<file path="src/rtl/usb_rx_pkt_parser.sv">
// USB receive packet parser: classifies packets from the byte-level receiver,
// decodes token/SOF fields, validates handshakes and streams data payload with
// the trailing CRC16 bytes stripped by a 2-deep holding pipeline.
module usb_rx_pkt_parser #(
  parameter int MAX_LEN = 64,
  parameter int CNT_W   = 11
) (
  input  logic        clk_48,
  input  logic        rst,
  input  logic [6:0]  dev_addr,
  input  logic [3:0]  xpid,
  input  logic [7:0]  xdata,
  input  logic        xpacket,
  input  logic        xdatastrobe,
  input  logic        xcrc5_ok,
  input  logic        xcrc16_ok,
  output logic        tok_valid,
  output logic [3:0]  tok_pid,
  output logic [3:0]  tok_endp,
  output logic        sof_valid,
  output logic [10:0] sof_frame,
  output logic        hs_valid,
  output logic [3:0]  hs_pid,
  output logic        rx_start,
  output logic [3:0]  rx_pid,
  output logic [7:0]  rx_data,
  output logic        rx_valid,
  output logic        rx_end,
  output logic        rx_ok
);

  typedef enum logic [2:0] {
    S_IDLE, S_TOKEN, S_DATA, S_DEND, S_HSHAKE, S_DISCARD
  } state_t;

  state_t           state;
  logic             xpacket_d;
  logic [CNT_W-1:0] cnt;
  logic [CNT_W-1:0] emitted;
  logic [3:0]       pid;
  logic             is_sof;
  logic [7:0]       b0;
  logic [2:0]       b1;
  logic             crc5;
  logic             crc16;
  logic [7:0]       h0, h1;
  logic             ovf;
  logic             pend_ok;

  logic             sop;
  logic [CNT_W-1:0] cnt_nx;
  logic [7:0]       b0_nx;
  logic [2:0]       b1_nx;
  logic             crc5_nx, crc16_nx;
  logic             tok_good;
  logic             emit, at_max, ovf_nx, data_ok;

  assign sop = xpacket & ~xpacket_d;

  // Byte-first view of the packet state: lets end-of-packet evaluation see a
  // byte that arrives in the same cycle xpacket falls.
  always_comb begin
    cnt_nx   = cnt;
    b0_nx    = b0;
    b1_nx    = b1;
    crc5_nx  = crc5;
    crc16_nx = crc16;
    if (xdatastrobe) begin
      if (cnt != {CNT_W{1'b1}}) cnt_nx = cnt + CNT_W'(1);
      if (cnt == CNT_W'(0)) b0_nx = xdata;
      if (cnt == CNT_W'(1)) begin
        b1_nx   = xdata[2:0];
        crc5_nx = xcrc5_ok;
      end
      crc16_nx = xcrc16_ok;
    end
    tok_good = (cnt_nx == CNT_W'(2)) && crc5_nx && (is_sof || (b0_nx[6:0] == dev_addr));
    // Once two bytes are held, each new byte pushes the oldest one out as payload.
    emit     = xdatastrobe && (cnt >= CNT_W'(2));
    at_max   = (emitted == CNT_W'(MAX_LEN));
    ovf_nx   = ovf | (emit & at_max);
    data_ok  = crc16_nx & (cnt_nx >= CNT_W'(2)) & ~ovf_nx;
  end

  // Packet FSM with registered outputs; pulses default low every cycle.
  always_ff @(posedge clk_48) begin
    if (rst) begin
      state     <= S_IDLE;
      xpacket_d <= 1'b1;
      cnt       <= '0;
      emitted   <= '0;
      pid       <= '0;
      is_sof    <= 1'b0;
      b0        <= '0;
      b1        <= '0;
      crc5      <= 1'b0;
      crc16     <= 1'b0;
      h0        <= '0;
      h1        <= '0;
      ovf       <= 1'b0;
      pend_ok   <= 1'b0;
      tok_valid <= 1'b0;
      tok_pid   <= '0;
      tok_endp  <= '0;
      sof_valid <= 1'b0;
      sof_frame <= '0;
      hs_valid  <= 1'b0;
      hs_pid    <= '0;
      rx_start  <= 1'b0;
      rx_pid    <= '0;
      rx_data   <= '0;
      rx_valid  <= 1'b0;
      rx_end    <= 1'b0;
      rx_ok     <= 1'b0;
    end else begin
      xpacket_d <= xpacket;
      tok_valid <= 1'b0;
      sof_valid <= 1'b0;
      hs_valid  <= 1'b0;
      rx_start  <= 1'b0;
      rx_valid  <= 1'b0;
      rx_end    <= 1'b0;
      rx_ok     <= 1'b0;
      case (state)
        S_IDLE: if (sop) begin
          cnt     <= '0;
          emitted <= '0;
          pid     <= xpid;
          is_sof  <= 1'b0;
          crc5    <= 1'b0;
          crc16   <= 1'b0;
          ovf     <= 1'b0;
          if (xpid[1:0] == 2'b11) begin
            state    <= S_DATA;
            rx_start <= 1'b1;
            rx_pid   <= xpid;
          end else if (xpid == 4'b0001 || xpid == 4'b1001 || xpid == 4'b1101) begin
            state <= S_TOKEN;
          end else if (xpid == 4'b0101) begin
            state  <= S_TOKEN;
            is_sof <= 1'b1;
          end else if (xpid == 4'b0010 || xpid == 4'b1010 ||
                       xpid == 4'b1110 || xpid == 4'b0110) begin
            state <= S_HSHAKE;
          end else begin
            state <= S_DISCARD;
          end
        end
        S_TOKEN: begin
          cnt  <= cnt_nx;
          b0   <= b0_nx;
          b1   <= b1_nx;
          crc5 <= crc5_nx;
          if (!xpacket) begin
            state <= S_IDLE;
            if (tok_good) begin
              if (is_sof) begin
                sof_valid <= 1'b1;
                sof_frame <= {b1_nx, b0_nx};
              end else begin
                tok_valid <= 1'b1;
                tok_pid   <= pid;
                tok_endp  <= {b1_nx, b0_nx[7]};
              end
            end
          end
        end
        S_DATA: begin
          cnt <= cnt_nx;
          if (xdatastrobe) begin
            h0    <= h1;
            h1    <= xdata;
            crc16 <= xcrc16_ok;
          end
          if (emit) begin
            if (at_max) ovf <= 1'b1;
            else begin
              rx_valid <= 1'b1;
              rx_data  <= h0;
              emitted  <= emitted + CNT_W'(1);
            end
          end
          if (!xpacket) begin
            // A payload byte leaving on the final cycle defers rx_end by one
            // so rx_valid and rx_end never overlap.
            if (emit && !at_max) begin
              state   <= S_DEND;
              pend_ok <= data_ok;
            end else begin
              state  <= S_IDLE;
              rx_end <= 1'b1;
              rx_ok  <= data_ok;
            end
          end
        end
        S_DEND: begin
          state  <= S_IDLE;
          rx_end <= 1'b1;
          rx_ok  <= pend_ok;
        end
        S_HSHAKE: begin
          cnt <= cnt_nx;
          if (!xpacket) begin
            state <= S_IDLE;
            if (cnt_nx == CNT_W'(0)) begin
              hs_valid <= 1'b1;
              hs_pid   <= pid;
            end
          end
        end
        S_DISCARD: if (!xpacket) state <= S_IDLE;
        default: state <= S_IDLE;
      endcase
    end
  end

endmodule
</file>
<file path="config.mk">
export PLATFORM = ihp-sg13g2
export DESIGN_NAME = usb_rx_pkt_parser
export DESIGN_NICKNAME = d
export VERILOG_FILES = /design/src/rtl/usb_rx_pkt_parser.sv
export SDC_FILE = /design/constraint.sdc
export NUM_CORES = 1
export LEC_CHECK = 0
export ABC_AREA = 0
export BUFFER_PORTS_ARGS = -buffer_cell sg13g2_buf_2
export CAP_MARGIN = 20
export CORE_ASPECT_RATIO = 0.75
export CORE_UTILIZATION = 60
export DETAILED_ROUTE_END_ITERATION = 10
export GPL_ROUTABILITY_DRIVEN = 0
export MAX_ROUTING_LAYER = Metal4
export PLACE_DENSITY = 0.86
export SLEW_MARGIN = 20
export SYNTH_ARGS = -nofsm -noshare
export SYNTH_HDL_FRONTEND = slang
export SYNTH_SLANG_ARGS = --single-unit
</file>
<file path="constraint.sdc">
create_clock -name clk_48 -period 3.6 [get_ports clk_48]
set_input_delay 0 -clock clk_48 [delete_from_list [all_inputs] [get_ports clk_48]]
set_output_delay 0 -clock clk_48 [all_outputs]
set_load 0.05 [all_outputs]
</file>
==> qor.yml, run 1 <==
worst_setup_path:
  crit_start: "cnt[2]$_SDFFE_PP0P_"
  path_cells: "or4_1 > nor4_2 > mux2_2 > nand3_1 > buf_1 > buf_1 > nor2b_1 > nor3_2"
  slowest_stage: "nor4_2"
  crit_fanout: 8
  worst-path-buf-inv: 2
  slowest_delay_ns: 0.36
  crit_family: "simple AND/OR/NAND/NOR gates"
  worstSetupPathType: "flop to flop"
  startpoint_type: "flop"
  r2r-start: "cnt[2]$_SDFFE_PP0P_"
  crit_top_cell: "buf_1"
  crit_path_end_kind: "flop"
  cp.arrival_ns: 2.13
  worstPathRequired_ns: 3.77
synthesis:
  synthMuxAreaShare: 0.0549
  synth.top_cell.area_share: 0.507
  synth_top_cells_by_count: "dfrbpq_1 (104), nand2_1 (97), a21oi_1 (61), nor2_1 (55), nor2b_1 (46)"
  synth_area_sq_mm: 0.0100
  yosysWarnings: 1
  ys_types: 37
  synth_compound_area_frac: 0.0929
  synth_top_cell_by_area: "dfrbpq_1"
  synth.most_common_cell: "dfrbpq_1"
  synthFlopType: "dfrbpq_1"
  netlist_instances: 605
  synth.top_cells.by_area: "dfrbpq_1 (51%), nand2_1 (7.0%), a21oi_1 (5.5%), mux2_1 (4.7%), nor2b_1 (4.2%)"
  synth_comb_area_leader: "simple AND/OR/NAND/NOR gates"
  seq_area_frac_synth: 0.507
  avgSynthCellArea_sq_um: 16.6
  ys_seq_elements: 104
  synth-xor-area-share: 0.0303
  synthSimpleGateAreaFrac: 0.255
timing:
  max_freq_ghz: 0.510
  rsz0062_at_grt: "no"
  tightest_slew_ns: 0.478
  fin_crit_ns: 1.96
  slew_viol_final: 0
  hold_viol: 0
  relSlewSlack: 0.809
  fin_ws_ns: 1.64
  setup_violations: 0
  tns_ns: 0
  skew_ns: 0.00356
  fin_crit_sh: 0.545
  drv_fanout: 1
route:
  dr_total_vias: 4621
  vias_per_cell: 5.75
  routed_wl_um: 19100
  drt_iter0_markers: 328
  wl_per_cell_um: 23.8
  dr.pass1.iters: 4
  drcViolationCount: 0
  ant_nets: 0
cts:
  post_cts_resized: 0
  cts_sinks: 104
  cts_setup_buffers: 0
  clockBufferDepth: 2
  clockRootBuffer: "buf_8"
  clkTransAtPathRegs_ns: 0.03
  cts_hold_buffers: 15
  cts_tree: "built"
  clock_latency_ns: 0.30
  h-tree-depth: 4
  cts_made_buffers: 17
pwr:
  peakVddDrop_v: 0.00383
  powerDensity_mw_per_mm2: 260
  p_total_mw: 3.17
  power.leakage_nw: 335
place:
  post-dp-hpwl_um: 14400
  post-place-ws_ns: 1.73
  dpl_cell_area_sq_mm: 0.0111
  placement.io_buffers: 66
floorplan:
  io_pins: 67
  die_area_sq_mm: 0.0271
  fp.dieH_um: 147
  die_w_um: 184
  core_region_area_sq_mm: 0.0163
  row_count: 29
  tap_cells: 0
  start_util: 0.616
outcome:
  outcome: "finished, violations left"
  violations: "max-fanout violations"
finish:
  fin_nets: 822
  syn_to_final_growth_pct: 21.0
  diodes: 0
  fillers: 704
  final_area_sq_mm: 0.0122
  drive_above_1_share: 0.127
global_route:
  grt_pass1_wl_um: 31400
  antenna_found_initial: 0
  grt_max_degree: 17
  grtUsageTotal: 0.137
  grt_pass1_vias: 4853
  grt_overflow: 0
flow_run:
  cap_viol_max_count: 0
worst_hold_path:
  hold_start: "rst"
  hold_path.class: "primary input to flop"
-- layout by cell type (no fill, tap or decap), types with 3 or more instances in the layout --
cell type	n
buf_1	35
and2_1	5
dfrbpq_1	104
mux2_2	4
tiehi	104
o21ai_1	22
a21o_1	4
or2_1	5
nand2_1	97
or4_1	4
nor2b_1	46
xnor2_1	21
buf_16	16
a22oi_1	8
nor2_1	55
dlygate4sd3_1	15
nand4_1	11
nor4_1	3
nor4_2	3
a21oi_1	61
mux2_1	26
nand3_1	20
inv_1	20
nor3_2	8
nor3_1	16
buf_2	66
and3_1	4
nand2b_1	10
-- metrics by stage --
step / cells / hold WS, ns / utilization
floorplan: 708 / 0.106 / -
global placement: 763 / 0.193 / 0.682
detailed placement: 763 / 0.207 / 0.682
CTS: 803 / 0.00456 / 0.746
global route: 803 / 0.0284 / 0.746
finish: 803 / 0.0209 / 0.746
-- flip-flops by register name, indices dropped and copies added (netlist names), 8 cells and up --
| name | count |
|---|---|
| cnt | 11 |
| emitted | 11 |
| sof_frame | 11 |
| b0 | 8 |
| h0 | 8 |
| h1 | 8 |
| rx_data | 8 |
-- path summary, 6_finish.rpt --
kind / to / slack [ns] / depth (start not counted)
setup / recovery: sof_frame[6]$_SDFFE_PP0P_ / 1.64 / 8
hold / removal: cnt[10]$_SDFFE_PP0P_ / 0.02 / 3
setup reg to reg: sof_frame[6]$_SDFFE_PP0P_ / 1.64 / 8
hold reg to reg: rx_data[1]$_SDFFE_PP0P_ / 0.29 / 2
-- layer usage --
metal   share of wire  global-route usage  routed length (um)
Metal3           0.43               0.150                8130
Metal5              0                   -                   0
Metal2           0.54               0.258               10200
Metal4          0.039             0.00116                 753
-- tightest hold or removal path, cell delays in order --
cell      delay (ns)
buf_2           0.07
nand2b_1        0.15
a21oi_1         0.06
-- cells by family (layout without fill, tap and decap cells) --
group | count (synthesis) | in the layout
xor+xnor | 21 | 21
simple gates | 293 | 293
other cells | 1 | 104
compound gates | 98 | 98
mux | 30 | 30
buf+inv | 58 | 153
flops | 104 | 104
-- power by group --
group	switching (mW)	total [mW]	internal, mW
sequential	0.0323	1.67	1.64
combinational	0.317	0.486	0.169
clock	0.339	1.01	0.672
-- final cells by class --
cell class,count,area (sq um),share of cell area
Tie cell,104,755,0.0621
Clock buffer,17,749,0.0616
Sequential cell,104,5090,0.419
Multi-Input combinational cell,442,4360,0.358
Inverter,12,65.3,0.00537
Clock inverter,8,43.5,0.00358
Timing Repair Buffer,116,1100,0.0903
(Power assumes the default switching activity.)
==> inputs of run 2 (changes only) <==
CORE_UTILIZATION = 59   (was 60)
PLACE_DENSITY = 0.85   (was 0.86)
clock period = 1.85 ns   (was 3.6 ns; I/O delays follow)
==> run 2 against run 1 <==
The run still ends with max-fanout violations unresolved. First-iteration DRC count is 17% lower. Worst setup slack worse by 1.5 ns. Final cell count grew 0.75%. Sequential share of layout area decreased by 0.21 points. Register-to-register slack lost 1.5 ns. Core utilization fell by 0.34 points. Clock power increased by 92%. Hold slack better by 0.010 ns. Clock skew up 0.0025 ns. Die area rose by 1.3%. Critical endpoint is now sof_frame[10]$_SDFFE_PP0P_. Largest cell class unchanged. Highest routed layer unchanged.
==> qor.yml, run 2 (synthesis results as in run 1) <==
cts:
  clkTransAtPathRegs_ns: 0.03  # about the same
  clockRootBuffer: "buf_8"  # unchanged
  post_cts_resized: 0  # unchanged
  cts_made_buffers: 17  # unchanged
  clockBufferDepth: 2  # unchanged
  clock_latency_ns: 0.30  # about the same
  cts_sinks: 104  # unchanged
  h-tree-depth: 4  # unchanged
  cts_setup_buffers: 0  # unchanged
  cts_tree: "built"  # unchanged
timing:
  hold_ws_ns: 0.0313  # was 0.0209 ns
  skew_ns: 0.00605  # was 0.00356 ns
  fin_crit_ns: 1.71  # was 1.96 ns
  tns_ns: 0  # unchanged
  fin_crit_sh: 0.925  # was 0.545
  rsz0062_at_grt: "no"  # unchanged
  drv_fanout: 1  # unchanged
  relSlewSlack: 0.819  # was 0.809
  slew_viol_final: 0  # unchanged
  tightest_slew_ns: 0.453  # was 0.478 ns
  max_freq_ghz: 0.584  # was 0.510 GHz
  setup_violations: 0  # unchanged
  hold_viol: 0  # unchanged
place:
  placement.io_buffers: 66  # unchanged
  post-dp-hpwl_um: 14400  # about the same
global_route:
  grt_pass1_vias: 4702  # was 4853
  grt_pass1_wl_um: 29600  # was 31400 um
  grt_overflow: 0  # unchanged
  grtUsageTotal: 0.128  # was 0.137
  antenna_found_initial: 0  # unchanged
  grt_max_degree: 17  # unchanged
route:
  ant_nets: 0  # unchanged
  wl_metal2_um: 9980  # was 10200 um
  dr_total_vias: 4605  # was 4621
  drcViolationCount: 0  # unchanged
  wl_metal3_um: 8030  # was 8130 um
  wl_per_cell_um: 23.1  # was 23.8 um
  vias_per_cell: 5.69  # was 5.75
  routed_wl_um: 18700  # was 19100 um
  wl_metal4_um: 675  # was 753 um
  dr.pass1.iters: 5  # was 4
  drt_iter0_markers: 273  # was 328
floorplan:
  die_w_um: 186  # was 184 um
  die_area_sq_mm: 0.0275  # was 0.0271 sq mm
  core_region_area_sq_mm: 0.0165  # was 0.0163 sq mm
  fp.dieH_um: 148  # was 147 um
  io_pins: 67  # unchanged
  start_util: 0.610  # was 0.616
  row_count: 29  # unchanged
  tap_cells: 0  # unchanged
pwr:
  powerDensity_mw_per_mm2: 501  # was 260 mW/mm^2
  p_seq_frac: 0.530  # was 0.527
  clkPwrFrac: 0.317  # was 0.319
  power.leakage_nw: 343  # was 335 nW
  peakVddDrop_v: 0.0288  # was 0.00383 V
  combPwrFrac: 0.152  # was 0.154
  net-switching-power_mw: 1.30  # was 687 uW
  p_int_mw: 4.83  # was 2.48 mW
  p_sw_frac: 0.213  # was 0.217
finish:
  diodes: 0  # unchanged
  drive_above_1_share: 0.126  # was 0.127
  multi_input_area_sq_mm: 0.00436  # unchanged
  syn_to_final_growth_pct: 21.6  # was 21.0%
  regArea_sq_mm: 0.00509  # unchanged
  reg_top3: "cnt x11, emitted x11, sof_frame x11"  # unchanged
  mostFrequentLayoutCells: "dfrbpq_1 (104), tiehi (104), nand2_1 (97)"  # unchanged
  fin_nets: 828  # was 822
  fillers: 704  # unchanged
flow_run:
  cap_viol_max_count: 0  # unchanged
worst_hold_path:
  hold_path.class: "primary input to flop"  # unchanged
worst_setup_path:
  worstPathRequired_ns: 2.01  # was 3.77 ns
  cp.arrival_ns: 1.87  # was 2.13 ns
  crit_fanout: 8  # unchanged
  crit_path_end_kind: "flop"  # unchanged
  startpoint_type: "flop"  # unchanged
  worstSetupPathType: "flop to flop"  # unchanged
outcome:
  violations: "max-fanout violations"  # unchanged
  outcome: "finished, violations left"  # unchanged
## run 2: final timing paths
| path | slack [ns] | to | cells past startpoint | start |
|---|---|---|---|---|
| setup / recovery | 0.14 | sof_frame[10]$_SDFFE_PP0P_ | 7 | cnt[2]$_SDFFE_PP0P_ |
| hold / removal | 0.03 | crc5$_SDFFE_PP0P_ | 5 | xcrc5_ok |
| setup reg to reg | 0.14 | sof_frame[10]$_SDFFE_PP0P_ | 7 | cnt[2]$_SDFFE_PP0P_ |
| hold reg to reg | 0.29 | rx_data[4]$_SDFFE_PP0P_ | 2 | h0[4]$_SDFFE_PP0P_ |
## run 2: power by group through the flow
stage          clock (mW)  sequential [mW]  combinational [mW]
2_1_floorplan           0             3.25               0.687
3_3_place_gp            0             3.28               0.847
3_5_place_dp            0             3.28               0.882
4_1_cts              1.98             3.25               0.916
5_1_grt              2.06             3.26                1.03
6_report             1.94             3.25               0.934
## run 2: metal layers
metal | up-vias | part of all wire | track usage
Metal1 | 2417 | - | -
Metal2 | 2038 | 0.53 | 0.232
Metal3 | 150 | 0.43 | 0.146
Metal4 | 0 | 0.036 | 0.000980
Metal5 | - | 0 | -
## run 2: worst max-delay path, stage by stage (launching register included)
cell and delay [ns]:
dfrbpq_1 0.23, or4_1 0.30, nor4_2 0.20, mux2_2 0.18, nand3_1 0.25, buf_1 0.20
nor2b_1 0.10, nor3_1 0.11
## run 2: final cells by class
type / count / share of cell area
clock buffers: 17 / 0.0613
clock inverters: 8 / 0.00356
inverters: 12 / 0.00534
multi-input cells: 442 / 0.356
flip-flops and latches: 104 / 0.417
tie cells: 104 / 0.0617
repair buffers: 122 / 0.0948
## run 2: per-stage QoR
stage          power, mW  cells  area [sq um]   util  setup slack (ns)
4_1_cts             6.14    809         12200  0.742             0.165
5_1_grt             6.35    809         12200  0.742            0.0582
2_1_floorplan       3.94    708         10800      -             0.258
6_report            6.13    809         12200  0.742             0.139
3_3_place_gp        4.12    767         11200  0.677             0.277
3_5_place_dp        4.16    767         11200  0.677             0.181
## run 2: repair_timing
item / in CTS / in global routing
endpoints found under the setup margin: 0 / 0
hold endpoints to repair: 32 / 0
hold buffers: 17 / 0
==> inputs of run 3 (changes only) <==
RECOVER_POWER = 25   (was not set)
==> run 3 against run 2 <==
The flow still finishes with violations (max-fanout violations). Core utilization down 0.40 points. First-iteration DRC count down 8.4%. Clock power about the same. Fmax about the same. Final cell count unchanged. Clock skew about the same. Clock-buffer cell count unchanged. Register-to-register slack about the same.
==> qor.yml, run 3 (synthesis results as in run 1) <==
outcome:
  outcome: "finished, violations left"  # unchanged
  violations: "max-fanout violations"  # unchanged
finish:
  fin_nets: 828  # unchanged
  instances_no_fill: 809  # unchanged
  syn_to_final_growth_pct: 21.0  # was 21.6%
  diodes: 0  # unchanged
  finish.utilization: 0.738  # was 0.742
  final_area_sq_mm: 0.0122  # about the same
  reg_top3: "cnt x11, emitted x11, sof_frame x11"  # unchanged
  drive_above_1_share: 0.0816  # was 0.126
  mostFrequentLayoutCells: "dfrbpq_1 (104), tiehi (104), nand2_1 (97)"  # unchanged
worst_setup_path:
  worstPathRequired_ns: 2.01  # about the same
  path_cells: "or4_1 > nor4_2 > mux2_2 > nand3_1 > buf_1 > nor2b_1 > nor3_1"  # unchanged
  cp.arrival_ns: 1.87  # about the same
  slowest_delay_ns: 0.30  # about the same
  crit_fanout: 8  # unchanged
  crit_path_end_kind: "flop"  # unchanged
  worstSetupPathType: "flop to flop"  # unchanged
  slowest_stage: "or4_1"  # unchanged
  startpoint_type: "flop"  # unchanged
pwr:
  powerDensity_mw_per_mm2: 504  # was 501 mW/mm^2
  power.leakage_nw: 342  # was 343 nW
  peakVddDrop_v: 0.0288  # about the same
global_route:
  grt_max_degree: 17  # unchanged
  grt_pass1_vias: 4702  # unchanged
  grt_pass1_wl_um: 29600  # unchanged
  grt_overflow: 0  # unchanged
  antenna_found_initial: 0  # unchanged
  grtUsageTotal: 0.128  # unchanged
timing:
  setup_violations: 0  # unchanged
  tns_ns: 0  # unchanged
  max_freq_ghz: 0.584  # about the same
  fin_crit_ns: 1.71  # about the same
  hold_viol: 0  # unchanged
  tightest_slew_ns: 0.427  # was 0.453 ns
  skew_ns: 0.00587  # was 0.00605 ns
  drv_fanout: 1  # unchanged
  relSlewSlack: 0.830  # was 0.819
  fin_crit_sh: 0.925  # about the same
  rsz0062_at_grt: "no"  # unchanged
  slew_viol_final: 0  # unchanged
  hold_ws_ns: 0.0267  # was 0.0313 ns
place:
  dpl.cell_count: 767  # unchanged
  placement.io_buffers: 66  # unchanged
  post-dp-hpwl_um: 14400  # unchanged
  dpl_cell_area_sq_mm: 0.0112  # unchanged
flow_run:
  cap_viol_max_count: 0  # unchanged
route:
  wl_metal3_um: 8040  # was 8030 um
  vias_per_cell: 5.70  # was 5.69
  wl_metal4_um: 708  # was 675 um
  wl_metal2_um: 9880  # was 9980 um
  drt_iter0_markers: 250  # was 273
  ant_nets: 0  # unchanged
  dr.pass1.iters: 4  # was 5
  routed_wl_um: 18600  # was 18700 um
  dr_total_vias: 4609  # was 4605
  wl_per_cell_um: 23.0  # was 23.1 um
  drcViolationCount: 0  # unchanged
cts:
  post_cts_resized: 0  # unchanged
  clockRootBuffer: "buf_8"  # unchanged
  cts_tree: "built"  # unchanged
  h-tree-depth: 4  # unchanged
  cts_made_buffers: 17  # unchanged
  clkTransAtPathRegs_ns: 0.03  # about the same
  cts_sinks: 104  # unchanged
  clockBufferDepth: 2  # unchanged
  clock_latency_ns: 0.30  # about the same
floorplan:
  die_w_um: 186  # unchanged
  row_count: 29  # unchanged
  tap_cells: 0  # unchanged
  io_pins: 67  # unchanged
  die_area_sq_mm: 0.0275  # unchanged
  fp.dieH_um: 148  # unchanged
  core_region_area_sq_mm: 0.0165  # unchanged
  start_util: 0.610  # unchanged
worst_hold_path:
  hold_path.class: "primary input to flop"  # unchanged
-- run 3: cell count changes in the layout (fill, tap and decap cells not counted) --
cell | before | now
buf_2 | 66 | 30
buf_1 | 39 | 75
-- run 3: metrics by stage --
stage	setup slack [ns]	power, mW
2_1_floorplan	0.258	3.94
3_3_place_gp	0.277	4.12
3_5_place_dp	0.181	4.16
4_1_cts	0.165	6.14
5_1_grt	0.0582	6.35
6_report	0.138	6.13
-- run 3: worst paths after layout --
path / from / endpoint / slack, ns / cells past startpoint
setup / recovery: cnt[2]$_SDFFE_PP0P_ / sof_frame[10]$_SDFFE_PP0P_ / 0.14 / 7
hold / removal: xcrc5_ok / crc5$_SDFFE_PP0P_ / 0.03 / 5
setup reg to reg: cnt[2]$_SDFFE_PP0P_ / sof_frame[10]$_SDFFE_PP0P_ / 0.14 / 7
hold reg to reg: h0[4]$_SDFFE_PP0P_ / rx_data[4]$_SDFFE_PP0P_ / 0.29 / 2
-- run 3: cell type report --
type / count / area [sq um]
Clock buffer: 17 / 749
Clock inverter: 8 / 43.5
Fill cell: 722 / 4310
Inverter: 12 / 65.3
Multi-Input combinational cell: 442 / 4360
Sequential cell: 104 / 5090
Tie cell: 104 / 755
Timing Repair Buffer: 122 / 1090
-- run 3: what timing repair did --
action                                 4_1_cts  5_1_grt
hold buffers                                17        0
setup buffers                                0        0
endpoints found under the hold margin       32        0
-- run 3: power breakdown --
part           switching, mW  internal [mW]  total (mW)
Combinational          0.599          0.332       0.931
Clock                  0.638           1.31        1.94
Sequential            0.0655           3.18        3.25
-- run 3: critical path, delay by kind of cell (launching register included) --
kind,cells,cell delay [ns]
and+or+nand+nor,5,0.95
DFF,1,0.23
buffers and inverters,1,0.20
muxes,1,0.18
-- run 3: metal layers --
metal   GRT usage  vias up  share of wire
Metal5          -        -              0
Metal4   0.000980        0          0.038
Metal2      0.232     2048           0.53
Metal3      0.146      149           0.43
Metal1          -     2412              -
